[src/rtl/td_tdc_pkg.sv]
// Shared types and constants for the time-to-digital converter.
package td_tdc_pkg;

  typedef enum logic [1:0] {
    IDLE      = 2'd0,
    WAIT_RISE = 2'd1,
    WAIT_FALL = 2'd2,
    DONE      = 2'd3
  } state_e;

  localparam logic MODE_EDGE  = 1'b0;
  localparam logic MODE_WIDTH = 1'b1;

endpackage

[src/rtl/td_sync.sv]
// Multi-flop synchronizer bringing an asynchronous level into the clk domain.
module td_sync #(
  parameter int STAGES = 2
) (
  input  logic clk,
  input  logic rst,
  input  logic d_i,
  output logic q_o
);

  logic [STAGES-1:0] sync_q;

  always_ff @(posedge clk) begin
    if (rst) sync_q <= '0;
    else     sync_q <= {sync_q[STAGES-2:0], d_i};
  end

  assign q_o = sync_q[STAGES-1];

endmodule

[src/rtl/td_tdc.sv]
// Time-to-digital converter: counts cycles to a rising edge or across a high pulse.
// Optional sticky overrun flag for ignored starts under TD_TDC_OVERRUN_EN.
module td_tdc
  import td_tdc_pkg::*;
#(
  parameter int CNT_W       = 8,
  parameter int SYNC_STAGES = 2
) (
  input  logic             clk,
  input  logic             rst,
  input  logic             start_i,
  input  logic             mode_i,
  input  logic             y_i,
  output logic             busy_o,
  output logic             valid_o,
  input  logic             ready_i,
  output logic [CNT_W-1:0] result_o,
  output logic             timeout_o
`ifdef TD_TDC_OVERRUN_EN
  ,
  output logic             overrun_o
`endif
);

  // Result handshake: result_o/timeout_o are valid while valid_o=1 and are
  // consumed on a cycle with valid_o && ready_i; they hold until then.
  localparam logic [CNT_W-1:0] SYNC_LAT = CNT_W'(SYNC_STAGES - 1);

  logic             y_s;
  state_e           state_q;
  logic             mode_q;
  logic [CNT_W-1:0] cnt_q;
  logic [CNT_W-1:0] result_q;
  logic             valid_q;
  logic             busy_q;
  logic             timeout_q;
  logic [CNT_W-1:0] edge_res_d;
  logic             cnt_max;

  td_sync #(.STAGES(SYNC_STAGES)) u_sync (
    .clk (clk),
    .rst (rst),
    .d_i (y_i),
    .q_o (y_s)
  );

  // Remove the synchronizer delay so an edge sampled at Ek reports k.
  assign edge_res_d = (cnt_q > SYNC_LAT) ? cnt_q - SYNC_LAT : '0;
  assign cnt_max    = (cnt_q == {CNT_W{1'b1}});

  always_ff @(posedge clk) begin
    if (rst) begin
      state_q   <= IDLE;
      mode_q    <= MODE_EDGE;
      cnt_q     <= '0;
      result_q  <= '0;
      valid_q   <= 1'b0;
      busy_q    <= 1'b0;
      timeout_q <= 1'b0;
    end else begin
      case (state_q)
        IDLE: begin
          if (start_i) begin
            mode_q  <= mode_i;
            cnt_q   <= '0;
            busy_q  <= 1'b1;
            state_q <= WAIT_RISE;
          end
        end
        WAIT_RISE: begin
          if (y_s) begin
            if (mode_q == MODE_EDGE) begin
              result_q <= edge_res_d;
              valid_q  <= 1'b1;
              state_q  <= DONE;
            end else begin
              cnt_q   <= CNT_W'(1);
              state_q <= WAIT_FALL;
            end
          end else if (cnt_max) begin
            result_q  <= '1;
            timeout_q <= 1'b1;
            valid_q   <= 1'b1;
            state_q   <= DONE;
          end else begin
            cnt_q <= cnt_q + CNT_W'(1);
          end
        end
        WAIT_FALL: begin
          if (!y_s) begin
            result_q <= cnt_q;
            valid_q  <= 1'b1;
            state_q  <= DONE;
          end else if (cnt_max) begin
            result_q  <= '1;
            timeout_q <= 1'b1;
            valid_q   <= 1'b1;
            state_q   <= DONE;
          end else begin
            cnt_q <= cnt_q + CNT_W'(1);
          end
        end
        DONE: begin
          if (ready_i) begin
            valid_q   <= 1'b0;
            busy_q    <= 1'b0;
            timeout_q <= 1'b0;
            state_q   <= IDLE;
          end
        end
        default: state_q <= IDLE;
      endcase
    end
  end

`ifdef TD_TDC_OVERRUN_EN
  logic overrun_q;

  always_ff @(posedge clk) begin
    if (rst)                  overrun_q <= 1'b0;
    else if (start_i && busy_q) overrun_q <= 1'b1;
  end

  assign overrun_o = overrun_q;
`endif

  assign busy_o    = busy_q;
  assign valid_o   = valid_q;
  assign result_o  = result_q;
  assign timeout_o = timeout_q;

endmodule

[config.mk]
export PLATFORM = asap7
export DESIGN_NAME = td_tdc
export DESIGN_NICKNAME = d
export VERILOG_FILES = /design/src/rtl/td_tdc_pkg.sv /design/src/rtl/td_sync.sv /design/src/rtl/td_tdc.sv
export SDC_FILE = /design/constraint.sdc
export NUM_CORES = 1
export LEC_CHECK = 0
export ABC_AREA = 1
export BUFFER_PORTS_ARGS = -buffer_cell BUFx2_ASAP7_75t_R
export CORE_MARGIN = 3
export CORE_UTILIZATION = 45
export CORNER = BC
export CTS_BUF_LIST = BUFx8_ASAP7_75t_R BUFx16f_ASAP7_75t_R
export CTS_CLUSTER_SIZE = 24
export DETAILED_ROUTE_END_ITERATION = 8
export GPL_ROUTABILITY_DRIVEN = 0
export PLACE_DENSITY = 0.66
export SETUP_SLACK_MARGIN = 2.0
export SYNTH_ARGS = -nofsm -noshare
export SYNTH_HDL_FRONTEND = slang
export SYNTH_SLANG_ARGS = --single-unit
[constraint.sdc]
# times in ps, capacitances in fF
create_clock -name clk -period 470 [get_ports clk]
set_clock_uncertainty 20 [all_clocks]
set_input_delay 94 -clock clk [delete_from_list [all_inputs] [get_ports clk]]
set_output_delay 94 -clock clk [all_outputs]
set_load 2 [all_outputs]
[asap7_excerpts/config.mk]
# From asap7/config.mk (excerpt)
# The design's config.mk overrides what is set with ?=.
export DONT_USE_CELLS          = *x1p*_ASAP7* *xp*_ASAP7*
export DONT_USE_CELLS          += SDF* ICG*
export IO_PLACER_H             ?= M4
export IO_PLACER_V             ?= M5
export MIN_ROUTING_LAYER       ?= M2
export MIN_CLK_ROUTING_LAYER   ?= M4
export MAX_ROUTING_LAYER       ?= M7
[asap7_excerpts/tech.lef]
# From asap7/lef/asap7_tech_1x_201209.lef (excerpt)
LAYER M2
  TYPE ROUTING ;
  DIRECTION HORIZONTAL ;
  WIDTH 0.018 ;
  PITCH 0.045 0.036 ;
END M2
LAYER M3
  TYPE ROUTING ;
  DIRECTION VERTICAL ;
  PITCH 0.036 ;
  WIDTH 0.018 ;
END M3
LAYER M4
  TYPE ROUTING ;
  DIRECTION HORIZONTAL ;
  PITCH 0.048 ;
  WIDTH 0.024 ;
END M4
LAYER M5
  TYPE ROUTING ;
  DIRECTION VERTICAL ;
  PITCH 0.048 ;
  WIDTH 0.024 ;
END M5
LAYER M6
  TYPE ROUTING ;
  DIRECTION HORIZONTAL ;
  PITCH 0.064 ;
  WIDTH 0.032 ;
END M6
LAYER M7
  TYPE ROUTING ;
  DIRECTION VERTICAL ;
  PITCH 0.064 ;
  WIDTH 0.032 ;
  TYPE ROUTING ;
  DIRECTION VERTICAL ;
END M7
# From asap7/lef/asap7sc7p5t_28_R_1x_220121a.lef (excerpt)
SITE asap7sc7p5t
  CLASS CORE ;
  SIZE 0.054 BY 0.270 ;
END asap7sc7p5t
[asap7_excerpts/setRC.tcl]
# From asap7/setRC.tcl (excerpt)
# Resistance in kohm and capacitance in fF, per um of wire. Final timing uses extracted values instead.
set_layer_rc -layer M2 -resistance 4.62311E-02 -capacitance 1.84542E-01
set_layer_rc -layer M3 -resistance 3.63251E-02 -capacitance 1.53955E-01
set_layer_rc -layer M4 -resistance 2.03083E-02 -capacitance 1.89434E-01
set_layer_rc -layer M5 -resistance 1.93005E-02 -capacitance 1.71593E-01
set_layer_rc -layer M6 -resistance 1.18619E-02 -capacitance 1.76146E-01
set_layer_rc -layer M7 -resistance 1.25311E-02 -capacitance 1.47030E-01
set_wire_rc -signal -resistance 3.23151E-02 -capacitance 1.73323E-01
set_wire_rc -clock -resistance 5.13971E-02 -capacitance 1.44549E-01
[asap7_excerpts/cells.lib]
/* Parts of the Liberty data used for synthesis and timing (excerpt, values as in the source). It
   holds, for a selection of cell families, the type with the most total area after synthesis of run
   1. It also covers part of the worst setup path after layout of run 1. Some of that path's arcs
   have their delay table, in full. All files have the units and conditions of the first. Other
   cells, attributes and tables are omitted. */
/* asap7/lib/NLDM/asap7sc7p5t_SIMPLE_RVT_FF_nldm_211120.lib.gz */
library (asap7sc7p5t_SIMPLE_RVT_FF_nldm_250407) {
  delay_model : table_lookup;
  capacitive_load_unit (1,ff);
  leakage_power_unit : "1pW";
  time_unit : "1ps";
  voltage_unit : "1V";
  nom_temperature : 0;
  nom_voltage : 0.77;
  operating_conditions (FF_0.77_0) {
    process : 1;
    temperature : 0;
    voltage : 0.77;
  }
  lu_table_template (delay_template_7x7) {
    variable_1 : input_net_transition;
    variable_2 : total_output_net_capacitance;
  }
  cell (NAND2x1_ASAP7_75t_R) {
    area : 0.08748;
    cell_leakage_power : 73.0228;
    leakage_power () {
      value : 73.0228;
    }
    pin (Y) {
      direction : output;
      function : "(!A) + (!B)";
      max_capacitance : 46.08;
      timing () {
        related_pin : "B";
        timing_sense : negative_unate;
        timing_type : combinational;
        cell_fall (delay_template_7x7) {
          index_1 ("5, 10, 20, 40, 80, 160, 320");
          index_2 ("0.72, 1.44, 2.88, 5.76, 11.52, 23.04, 46.08");
          values ( \
            "5.07962, 6.60964, 9.56679, 15.401, 26.994, 50.1675, 96.4414", \
            "6.2146, 8.04685, 11.0664, 16.9149, 28.5445, 51.6913, 98.0291", \
            "7.52647, 9.95867, 13.8238, 19.9753, 31.6101, 54.7895, 101.113", \
            "9.01385, 12.2779, 17.3905, 25.3686, 37.7962, 60.9974, 107.375", \
            "10.4924, 14.7092, 21.5665, 32.2384, 48.427, 73.4517, 119.847", \
            "11.2839, 16.9624, 26.0131, 40.2937, 61.8858, 94.5008, 144.766", \
            "10.0819, 17.6799, 29.8127, 48.5209, 77.6413, 121.129, 186.739" \
          );
        }
      }
    }
    pin (A) {
      direction : input;
      capacitance : 1.07898;
    }
    pin (B) {
      direction : input;
      capacitance : 1.08055;
    }
  }
  cell (NOR2x1_ASAP7_75t_R) {
    area : 0.08748;
    cell_leakage_power : 45.8729;
    leakage_power () {
      value : 45.8729;
    }
    pin (Y) {
      direction : output;
      function : "(!A * !B)";
      max_capacitance : 46.08;
      timing () {
        related_pin : "B";
        timing_sense : negative_unate;
        timing_type : combinational;
        cell_fall (delay_template_7x7) {
          index_1 ("5, 10, 20, 40, 80, 160, 320");
          index_2 ("0.72, 1.44, 2.88, 5.76, 11.52, 23.04, 46.08");
          values ( \
            "5.76459, 7.58798, 11.061, 17.8188, 31.1867, 57.8425, 111.108", \
            "7.09374, 9.07232, 12.5792, 19.3799, 32.7821, 59.4597, 112.744", \
            "8.81029, 11.4265, 15.6103, 22.5113, 35.9617, 62.696, 115.993", \
            "11.1162, 14.5169, 20.0074, 28.5541, 42.3803, 69.1332, 122.453", \
            "14.1667, 18.6409, 25.8586, 37.1815, 54.4579, 82.1005, 135.469", \
            "18.2503, 24.149, 33.5791, 48.4299, 71.3225, 106.142, 161.47", \
            "23.5388, 31.4111, 43.8414, 63.4648, 93.5587, 139.744, 209.659" \
          );
        }
      }
    }
    pin (A) {
      direction : input;
      capacitance : 1.08944;
    }
    pin (B) {
      direction : input;
      capacitance : 1.10419;
    }
  }
}
/* asap7/lib/NLDM/asap7sc7p5t_SEQ_RVT_FF_nldm_220123.lib */
library (asap7sc7p5t_SEQ_RVT_FF_nldm_220123) {
  lu_table_template (delay_template_7x7) {
    variable_1 : input_net_transition;
    variable_2 : total_output_net_capacitance;
  }
  cell (DFFHQNx1_ASAP7_75t_R) {
    area : 0.2916;
    leakage_power () {
      value : 150.698;
    }
    pin (QN) {
      direction : output;
      function : "IQN";
      max_capacitance : 46.08;
      timing () {
        related_pin : "CLK";
        timing_sense : non_unate;
        timing_type : rising_edge;
        cell_rise (delay_template_7x7) {
          index_1 ("5, 10, 20, 40, 80, 160, 320");
          index_2 ("0.72, 1.44, 2.88, 5.76, 11.52, 23.04, 46.08");
          values ( \
            "33.7549, 37.0862, 42.5329, 51.6495, 67.6078, 98.0141, 158.312", \
            "35.3278, 38.6193, 44.0722, 53.2093, 69.1807, 99.5755, 159.863", \
            "37.8917, 41.225, 46.6707, 55.7888, 71.7458, 102.15, 162.447", \
            "41.5975, 44.9369, 50.3807, 59.4977, 75.4545, 105.863, 166.15", \
            "46.4214, 49.7606, 55.2055, 64.3239, 80.2705, 110.691, 170.977", \
            "52.6827, 56.0193, 61.4665, 70.5944, 86.5556, 116.977, 177.287", \
            "60.1412, 63.481, 68.9239, 78.0464, 94.0076, 124.42, 184.711" \
          );
        }
      }
    }
    pin (CLK) {
      direction : input;
      capacitance : 0.52201;
    }
    pin (D) {
      direction : input;
      capacitance : 0.62135;
    }
    ff (IQN,IQNN) {
      clocked_on : "CLK";
      next_state : "!D";
    }
  }
}
# Cells and area after synthesis of run 1, for the excerpt's cell types
# synth_cells_by_type
cell	count	total_area_um2
DFFHQNx1	24	6.998
NAND2x1	34	2.974
NOR2x1	34	2.974
types not in the excerpt (26)	143	13.297
total	235	26.244

# Worst setup path after layout of run 1, arc by arc
# With extracted wires. A load is pins plus wire; the timer also models wire resistance, so a delay can differ from the table's value at that load.
# layout_launch
kind	register -> register
launch_clk_at_ps	34.9
# layout_arcs
cell	arc	edge_in_out	input_wire_delay_ps	input_slew_ps	fanout	load_cap_fF	arc_delay_ps	t_out_ps
DFFHQNx1	CLK -> QN	rise -> rise	0.0	14.7	6	5.73	54.1	89.0
NOR2x1	B -> Y	rise -> fall	0.4	42.8	2	1.91	16.6	105.9
NAND2x1	A -> Y	fall -> rise	0.1	19.7	3	3.16	19.4	125.4
NOR2x1	A -> Y	rise -> fall	0.2	25.6	13	14.37	44.7	170.3
INVx1	A -> Y	fall -> rise	1.1	80.7	6	5.85	41.3	212.7
NAND2x1	B -> Y	rise -> fall	0.9	53.2	1	1.33	12.5	226.1
NAND3x1	C -> Y	fall -> rise	0.1	17.3	1	1.16	16.2	242.4
AOI21x1	A2 -> Y	rise -> fall	0.1	21.1	1	0.69	8.3	250.8
# layout_capture
arrival_time_ps	250.8
required_ps	483.1
setup_slack_ps	232.3

==> impl_metrics.csv, run 1 <==
group,metric,value,unit
detailed_routing,drt_iter0_drc,30,
finish,final_cell_mix,"INVx1 (36), NAND2x1 (34), NOR2x1 (34), AO21x1 (25), DFFHQNx1 (24)",
clocking,clock_path_buffers,2,
power,swShare,31.9,%
floorplan,die_h,13.6,um
place,port_buffers,16,
yosys,yosys_warnings,1,
floorplan,dieArea,186,um^2
grt,grt_usage,3.31,%
clocking,cts_tree,"done",
sta,min_period,238,ps
floorplan,io_pins,17,
yosys,synthCells,235,
setup_path,reg2reg_slack,232,ps
power,power.switching,0.0000611,W
finish,nets,255,
setup_path,critPathLaunchType,"register",
power,clkPwrFrac,30.4,%
min_path,hold_class,"register to register",
clocking,ctsRootBufferMaster,"BUFx8",
detailed_routing,wl_per_cell,1.58,um
clocking,cts_setup_buffers,0,
detailed_routing,routed.top_layer,"M5",
setup_path,end_kind,"register",
sta,tightest_slew,90.1,ps
setup_path,r2r-end,"cnt_q[4]",
grt,grt_pass1_wl,798,um
sta,rsz0062_at_grt,"false",
yosys,avgSynthCellArea,0.112,um^2
grt,grt_max_degree,20,
finish,multi_input_area,16.4,um^2
job,cap_violations,0,
yosys,async_reset_ff_share,0,%
power,power_density,6670,nW/um^2
setup_path,cp_max_fo,13,
finish,drive_above_1_share,20.6,%
setup_path,worst_ep_arrival_time,251,ps
floorplan,core,55.1,um^2
clocking,holdBufCountCts,0,
clocking,clkLatencyLatePin,36,ps
yosys,yosys_most_used_dff,"DFFHQNx1",
power,intPower,0.000130,W
sta,maxSlewHeadroom,71.8,%
clocking,clk_pin_slew,15,ps
sta,hold_ws,13.1,ps
detailed_routing,firstDrtPassIters,2,
power,ir_drop,1.70,mV
min_path,holdPathStages,1,
detailed_routing,drt-vias-per-instance,5.94,
detailed_routing,drc_errors,0,
detailed_routing,dr_wl_m3,204,um
setup_path,path_class,"register to register",
yosys,syn_nets,241,
floorplan,die_w,13.6,um
clocking,htree_levels,1,
power,p_comb_share,24.7,%
floorplan,rows,27,
sta,finalSetupViolations,0,
sta,hold_violations,0,
finish,ff_latch_area,7.00,um^2
sta,drv_slew,0,
finish,fill_cells,319,
clocking,cts_made_buffers,3,
detailed_routing,m2_length,209,um
yosys,synth_area,26.2,um^2
clocking,cts_resized,0,
status,status,"completed",
setup_path,rr_startpoint,"cnt_q[0]",
detailed_routing,routed_wirelength,478,um
power,seqPwrFrac,45.0,%
place,placed_cell_area,28.1,um^2
setup_path,crit_end,"cnt_q[4]",
sta,max_freq,4210,MHz
detailed_routing,routed-wl-m4,51,um
setup_path,required,483,ps
floorplan,start_util,47.6,%
yosys,ys_types,29,
detailed_routing,ant_nets,0,
finish,area_delta_synth_final,9.39,%
grt,overflow,0,
grt,grt_pass1_vias,1760,
finish,final_common_cell,"INVx1",
setup_path,ff2ff_path_depth,7,
clocking,cts.sinks,24,
finish,num_antenna_cells,0,
sta,setup_tns,0,ps
finish,stdcell_area,28.7,um^2
yosys,synth_seq_cells,24,
power,power_leakage,18.0,nW
sta,post-route-period-util,50.6,%
yosys,ys_seq_area_share,26.7,%
detailed_routing,dr_total_vias,1794,
place,dp_hpwl,383,um
setup_path,worstSetupStartpoint,"cnt_q[0]",
[power groups by stage]
| stage | clock network (W) | registers (W) | logic (W) |
|---|---|---|---|
| after CTS | 0.0000587 | 0.0000861 | 0.0000476 |
| after detailed placement | 0 | 0.0000887 | 0.0000475 |
| final | 0.0000582 | 0.0000860 | 0.0000472 |
| after floorplan | 0 | 0.0000866 | 0.0000442 |
| after global placement | 0 | 0.0000886 | 0.0000474 |
| after global routing | 0.0000612 | 0.0000863 | 0.0000499 |
[cells in the mapped netlist (2+ instances only)]
cell	instances	area (um^2)
AND2x2	4	0.350
AND3x1	4	0.350
AO21x1	25	2.19
AOI21x1	22	2.57
BUFx2	2	0.146
BUFx3	2	0.175
BUFx6f	2	0.292
DFFHQNx1	24	7.00
INVx1	36	1.57
INVx4	3	0.262
NAND2x1	34	2.97
NAND2x2	3	0.437
NAND3x1	4	0.642
NOR2x1	34	2.97
NOR2x2	4	0.583
OA21x2	10	1.02
OAI21x1	10	1.17
[metal layers]
layer	GRT usage (%)	up-vias
M4	1.86	14
M1	-	767
M2	7.37	952
M5	0.902	0
M3	5.99	61
M7	0	-
M6	0	0
[how the worst min path moves through the flow]
stage                startpoint                to  slack, ps
2_1_floorplan  u_sync.sync_q[0]  u_sync.sync_q[1]         13
3_3_place_gp   u_sync.sync_q[0]  u_sync.sync_q[1]         13
3_5_place_dp   u_sync.sync_q[0]  u_sync.sync_q[1]         13
4_1_cts        u_sync.sync_q[0]  u_sync.sync_q[1]         14
5_1_grt        u_sync.sync_q[0]  u_sync.sync_q[1]         15
6_report       u_sync.sync_q[0]  u_sync.sync_q[1]         13
[cell families after synthesis]
| logic type | Yosys count | share of synthesized area (%) |
|---|---|---|
| compound gates | 69 | 27.4 |
| xor+xnor | 2 | 1.22 |
| buf+inv | 48 | 10.9 |
| flops | 24 | 26.7 |
| simple gates | 92 | 33.8 |
[stage by stage]
step	total power [W]	std cells	setup slack [ps]	utilization [%]
after global routing	0.000197	302	222	52.1
after global placement	0.000136	298	223	51.0
after floorplan	0.000131	235	245	-
final	0.000191	302	232	52.1
after detailed placement	0.000136	298	222	51.0
after CTS	0.000192	302	231	52.1
[flip-flops by register name, indices dropped and copies added (netlist names)]
signal / flops
mode_q: 1
timeout_o: 1
cnt_q: 8
u_sync.sync_q: 2
state_q: 2
valid_o: 1
busy_o: 1
result_o: 8
[cell type report]
type                    count  area share (%)
inverters                  41            6.96
flip-flops and latches     24            24.4
clock buffers               3            1.83
repair buffers             16            4.06
well taps                  54            5.49
multi-input cells         163            57.0
clock inverters             1           0.254
[worst max-delay path, cell delays in order, from the launching register on]
cell and delay [ps]:
DFFHQNx1 54, NOR2x1 17, NAND2x1 19, NOR2x1 45
INVx1 41, NAND2x1 12, NAND3x1 16, AOI21x1 8
No activity file was read; power rests on OpenSTA's default activity.
==> run 2, diff against run 1 <==
--- a/config.mk
+++ b/config.mk
@@ -14,7 +14,7 @@
 export CTS_CLUSTER_SIZE = 24
 export DETAILED_ROUTE_END_ITERATION = 8
 export GPL_ROUTABILITY_DRIVEN = 0
-export PLACE_DENSITY = 0.66
+export PLACE_DENSITY = 0.68
 export SETUP_SLACK_MARGIN = 2.0
 export SYNTH_ARGS = -nofsm -noshare
 export SYNTH_HDL_FRONTEND = slang
==> constraint.sdc (replaced) <==
# times in ps, capacitances in fF
create_clock -name clk -period 190 [get_ports clk]
set_clock_uncertainty 20 [all_clocks]
set_input_delay 38 -clock clk [delete_from_list [all_inputs] [get_ports clk]]
set_output_delay 38 -clock clk [all_outputs]
set_load 2 [all_outputs]
==> impl_metrics.csv, run 2 (same netlist as run 1, synthesis figures left out) <==
group,metric,value,unit
setup_path,cp_max_fo,8,
setup_path,path_class,"register to register",
sta,hold_ws,0.780,ps
clocking,clkLatencyLatePin,36,ps
sta,post-route-period-util,103,%
sta,drv_slew,0,
setup_path,rr_startpoint,"state_q[1]",
detailed_routing,firstDrtPassIters,4,
power,clkPwrFrac,31.0,%
setup_path,end_kind,"register",
clocking,ctsRootBufferMaster,"BUFx8",
floorplan,core,55.1,um^2
job,cap_violations,0,
finish,num_antenna_cells,0,
sta,maxSlewHeadroom,82.8,%
place,dp_cells,341,
finish,drive_above_1_share,34.9,%
grt,overflow,0,
floorplan,die_w,13.6,um
finish,fill_cells,322,
setup_path,r2r-end,"cnt_q[3]",
sta,tightest_slew,55.2,ps
min_path,hold_class,"input pin to register",
sta,finalSetupViolations,8,
power,seqPwrFrac,39.8,%
place,dp_slack,-9.67,ps
floorplan,die_h,13.6,um
power,ir_drop,4.15,mV
setup_path,reg2reg_slack,-6,ps
power,total_power,0.000521,W
setup_path,critPathLaunchType,"register",
power,p_comb_share,29.2,%
clocking,clock_path_buffers,2,
place,dp_hpwl,441,um
sta,max_freq,5090,MHz
finish,final_cell_mix,"BUFx3 (40), INVx1 (35), NAND2x1 (33), NOR2x1 (32), AO21x1 (25)",
power,power_leakage,24.0,nW
power,power.switching,0.000156,W
setup_path,ff2ff_path_depth,9,
min_path,holdPathStages,3,
grt,grt_pass1_vias,1931,
floorplan,io_pins,17,
clocking,cts_tree,"done",
clocking,htree_levels,1,
sta,finalWorstSetupSlack,-6.35,ps
setup_path,required,198,ps
status,violations,"negative setup slack",
detailed_routing,drt-vias-per-instance,5.73,
floorplan,dieArea,186,um^2
power,power_density,15600,nW/um^2
setup_path,worst_ep_arrival_time,204,ps
grt,grt_max_degree,18,
place,port_buffers,16,
grt,grt_pass1_wl,857,um
detailed_routing,routed_wirelength,527,um
power,swShare,29.8,%
clocking,cts.sinks,24,
finish,nets,302,
finish,final_common_cell,"BUFx3",
status,status,"finished, violations left",
detailed_routing,wl_per_cell,1.51,um
floorplan,rows,27,
detailed_routing,drc_errors,0,
detailed_routing,ant_nets,0,
finish,final_util,60.6,%
sta,min_period,196,ps
detailed_routing,drt_iter0_drc,38,
detailed_routing,dr_total_vias,2001,
power,intPower,0.000366,W
grt,grt_usage,3.52,%
sta,rsz0062_at_grt,"true",
finish,area_delta_synth_final,27.2,%
clocking,clk_pin_slew,15,ps
clocking,cts_made_buffers,3,
finish,instances_no_fill,349,
min_path,hold_start,"ready_i",
floorplan,start_util,47.6,%
min_path,hold_end,"timeout_o",
sta,hold_violations,0,
run 2: cell types whose count changed in the layout (fill, tap and decap cells not counted), sizes merged:
cell,before,now
BUF,19,67
INV,42,41
run 2: power by group through the flow:
stage / Sequential (W) / Clock, W / Combinational, W
CTS: 0.000207 / 0.000161 / 0.000153
finish: 0.000207 / 0.000161 / 0.000152
detailed placement: 0.000214 / 0 / 0.000150
floorplan: 0.000214 / 0 / 0.000110
global placement: 0.000214 / 0 / 0.000149
global route: 0.000208 / 0.000166 / 0.000160
run 2: worst max-delay path, stage by stage, from the launching register on:
cell	delay [ps]
DFFHQNx1	42
BUFx6f	19
INVx5	7
NOR2x2	10
NAND2x2	9
NOR2x2	10
NOR2x2	19
AOI21x1	25
OAI21x1	14
NOR2x1	9
run 2: how the worst max path moves through the flow:
stage,startpoint,to,slack (ps),cells after the start
2_1_floorplan,state_q[1],cnt_q[6],-10,9
3_3_place_gp,state_q[1],cnt_q[6],-7,8
4_1_cts,state_q[1],cnt_q[4],-5,9
3_5_place_dp,state_q[1],cnt_q[6],-10,8
5_1_grt,state_q[1],cnt_q[2],-13,9
6_report,state_q[1],cnt_q[3],-6,9
run 2: layer usage:
layer | vias up | global-route usage, % | wire [um]
M1 | 861 | - | -
M2 | 1058 | 8.02 | 224
M3 | 70 | 6.56 | 234
M4 | 12 | 1.60 | 52
M5 | 0 | 0.858 | 16
M6 | 0 | 0 | 0
M7 | - | 0 | 0
run 2: layout make-up:
class / instances / area (um^2) / area share [%]
timing repair buffer: 63 / 5.54 / 16.6
clock buffer: 4 / 0.700 / 2.10
tap: 54 / 1.57 / 4.72
inverter: 41 / 2.01 / 6.03
sequential: 24 / 7.01 / 21.0
multi-input combinational: 163 / 16.5 / 49.6
run 2: repair_timing:
item | CTS | global route
gates resized for setup | 2 | 3
pin swaps | 4 | 13
hold buffers | 2 | 0
endpoints found under the hold margin | 2 | 0
setup endpoints to repair | 8 | 17
setup buffers | 1 | 1
run 2: metrics by stage:
stage               instance area (um^2)  TNS, ps
floorplan                           26.3    -66.7
global placement                    32.1    -31.5
detailed placement                  32.1    -50.4
CTS                                 33.1    -28.7
global route                        33.4    -93.6
finish                              33.4    -37.4
==> run 3, diff against run 2 <==
--- a/config.mk
+++ b/config.mk
@@ -15,7 +15,7 @@
 export DETAILED_ROUTE_END_ITERATION = 8
 export GPL_ROUTABILITY_DRIVEN = 0
 export PLACE_DENSITY = 0.68
-export SETUP_SLACK_MARGIN = 2.0
+export SETUP_SLACK_MARGIN = 50.0
 export SYNTH_ARGS = -nofsm -noshare
 export SYNTH_HDL_FRONTEND = slang
 export SYNTH_SLANG_ARGS = --single-unit
==> impl_metrics.csv, run 3 (same netlist as run 1, synthesis figures left out) <==
group,metric,value,unit
status,status,"finished, violations left",
status,violations,"negative setup slack",
setup_path,worstPathCellList,"BUFx6f, INVx5, NOR2x2, NAND2x2, NOR2x2, NOR2x2, AOI21x1, AND3x2",
grt,grt_max_degree,15,
setup_path,end_kind,"register",
floorplan,dieArea,186,um^2
floorplan,core,55.1,um^2
clocking,htree_levels,1,
setup_path,rr_startpoint,"state_q[1]",
setup_path,worst_ep_arrival_time,201,ps
floorplan,start_util,47.6,%
finish,drive_above_1_share,42.1,%
floorplan,io_pins,17,
power,total_power,0.000527,W
detailed_routing,drt-vias-per-instance,5.72,
finish,area_delta_synth_final,38.6,%
sta,hold_violations,0,
min_path,hold_end,"u_sync.sync_q[1]",
clocking,clkLatencyLatePin,36,ps
power,power_leakage,27.9,nW
setup_path,cpMostUsedCell,"NOR2x2",
sta,drv_slew,0,
floorplan,rows,27,
setup_path,reg2reg_slack,-2,ps
floorplan,die_w,13.6,um
grt,grt_usage,3.72,%
sta,max_freq,5200,MHz
grt,grt_pass1_wl,905,um
finish,fill_cells,277,
min_path,holdPathStages,2,
detailed_routing,drc_errors,0,
grt,grt_pass1_vias,1981,
clocking,clock_path_buffers,2,
detailed_routing,wl_per_cell,1.50,um
min_path,hold_class,"input pin to register",
clocking,cts_made_buffers,3,
place,dp_hpwl,437,um
clocking,ctsRootBufferMaster,"BUFx8",
clocking,cts_tree,"done",
detailed_routing,drt_iter0_drc,11,
detailed_routing,firstDrtPassIters,2,
setup_path,slowest_delay,40,ps
setup_path,crit_family,"simple AND/OR/NAND/NOR gates",
finish,final_cell_mix,"BUFx3 (61), INVx1 (33), NAND2x1 (31), NOR2x1 (28), AO21x1 (25)",
detailed_routing,routed_wirelength,556,um
min_path,hold_start,"rst",
sta,finalSetupViolations,5,
finish,stdcell_area,36.4,um^2
grt,overflow,0,
setup_path,critPathLaunchType,"register",
place,port_buffers,16,
setup_path,ff2ff_path_depth,8,
sta,maxSlewHeadroom,86.7,%
sta,finalWorstSetupSlack,-2.40,ps
sta,min_period,192,ps
sta,post-route-period-util,101,%
setup_path,required,198,ps
power,ir_drop,5.65,mV
detailed_routing,dr_total_vias,2118,
setup_path,r2r-end,"cnt_q[6]",
finish,final_common_cell,"BUFx3",
finish,nets,323,
sta,hold_ws,2.16,ps
clocking,clk_pin_slew,15,ps
setup_path,cp_max_fo,7,
sta,rsz0062_at_grt,"true",
setup_path,worst-path-buf-inv,2,
power,power_density,14500,nW/um^2
place,placed_cell_area,32.4,um^2
finish,num_antenna_cells,0,
place,dp_slack,-6.61,ps
sta,tightest_slew,42.7,ps
clocking,cts.sinks,24,
setup_path,path_class,"register to register",
job,cap_violations,0,
floorplan,die_h,13.6,um
setup_path,cp_slowest_cell,"DFFHQNx1",
detailed_routing,ant_nets,0,
run 3: cell types whose count changed in the layout (fill, tap and decap cells not counted), moves of 2 or more:
cell,previous run,this run
NOR2x2,6,10
INVx1,35,33
INVx2,2,4
NAND2x1,33,31
BUFx3,40,61
BUFx2,18,8
NAND2x2,4,6
BUFx6f,5,15
NOR2x1,32,28
run 3: where the power goes:
part / total, W / internal (W) / switching (W)
logic: 0.000176 / 0.0000851 / 0.0000906
registers: 0.000208 / 0.000202 / 0.00000581
clock network: 0.000143 / 0.0000747 / 0.0000685
total: 0.000527 / 0.000362 / 0.000165
run 3: timing repair:
action                                 4_1_cts  5_1_grt
setup endpoints to repair                   33       33
resized for setup                           25        9
pin swaps                                   13       25
endpoints found under the hold margin        2        1
cloned                                       1        0
hold buffers                                 2        1
setup buffers                               14        6
run 3: cell type report:
class / count / area (um^2) / share of cell area (%)
multi-input cells: 163 / 17.0 / 46.8
clock inverters: 1 / 0.0729 / 0.200
clock buffers: 3 / 0.525 / 1.44
repair buffers: 84 / 8.11 / 22.3
well taps: 54 / 1.57 / 4.33
flip-flops and latches: 24 / 7.01 / 19.3
inverters: 41 / 2.04 / 5.61
run 3: metrics by stage:
stage,TNS (ps),std cells,utilization (%)
6_report,-6.95,370,66.0
5_1_grt,-89.1,370,66.0
4_1_cts,-1.18,363,63.9
3_5_place_dp,-27.4,342,58.8
3_3_place_gp,-15.2,342,58.8
2_1_floorplan,-66.7,235,-
run 3: per-layer routing:
| metal | GRT usage (%) | wire [um] | vias to the layer above |
|---|---|---|---|
| M7 | 0 | 0 | - |
| M6 | 0 | 0 | 0 |
| M5 | 1.03 | 16 | 0 |
| M4 | 1.67 | 48 | 15 |
| M3 | 6.78 | 254 | 72 |
| M2 | 8.59 | 237 | 1129 |
| M1 | - | - | 902 |
run 3: worst reg2reg max path: cells and delay by family, from the launching register on:
family,cells,stage delay (ps)
simple gates,5,74
flops,1,40
compound gates,1,27
buf+inv,2,24
run 3: worst max-delay path by stage:
stage	cells past startpoint	slack [ps]	start	to
finish	8	-2	state_q[1]	cnt_q[6]
global route	9	-9	state_q[1]	cnt_q[3]
CTS	9	-0.8	state_q[1]	cnt_q[6]
detailed placement	10	-7	state_q[1]	cnt_q[3]
global placement	10	-4	state_q[1]	cnt_q[3]
floorplan	9	-10	state_q[1]	cnt_q[6]
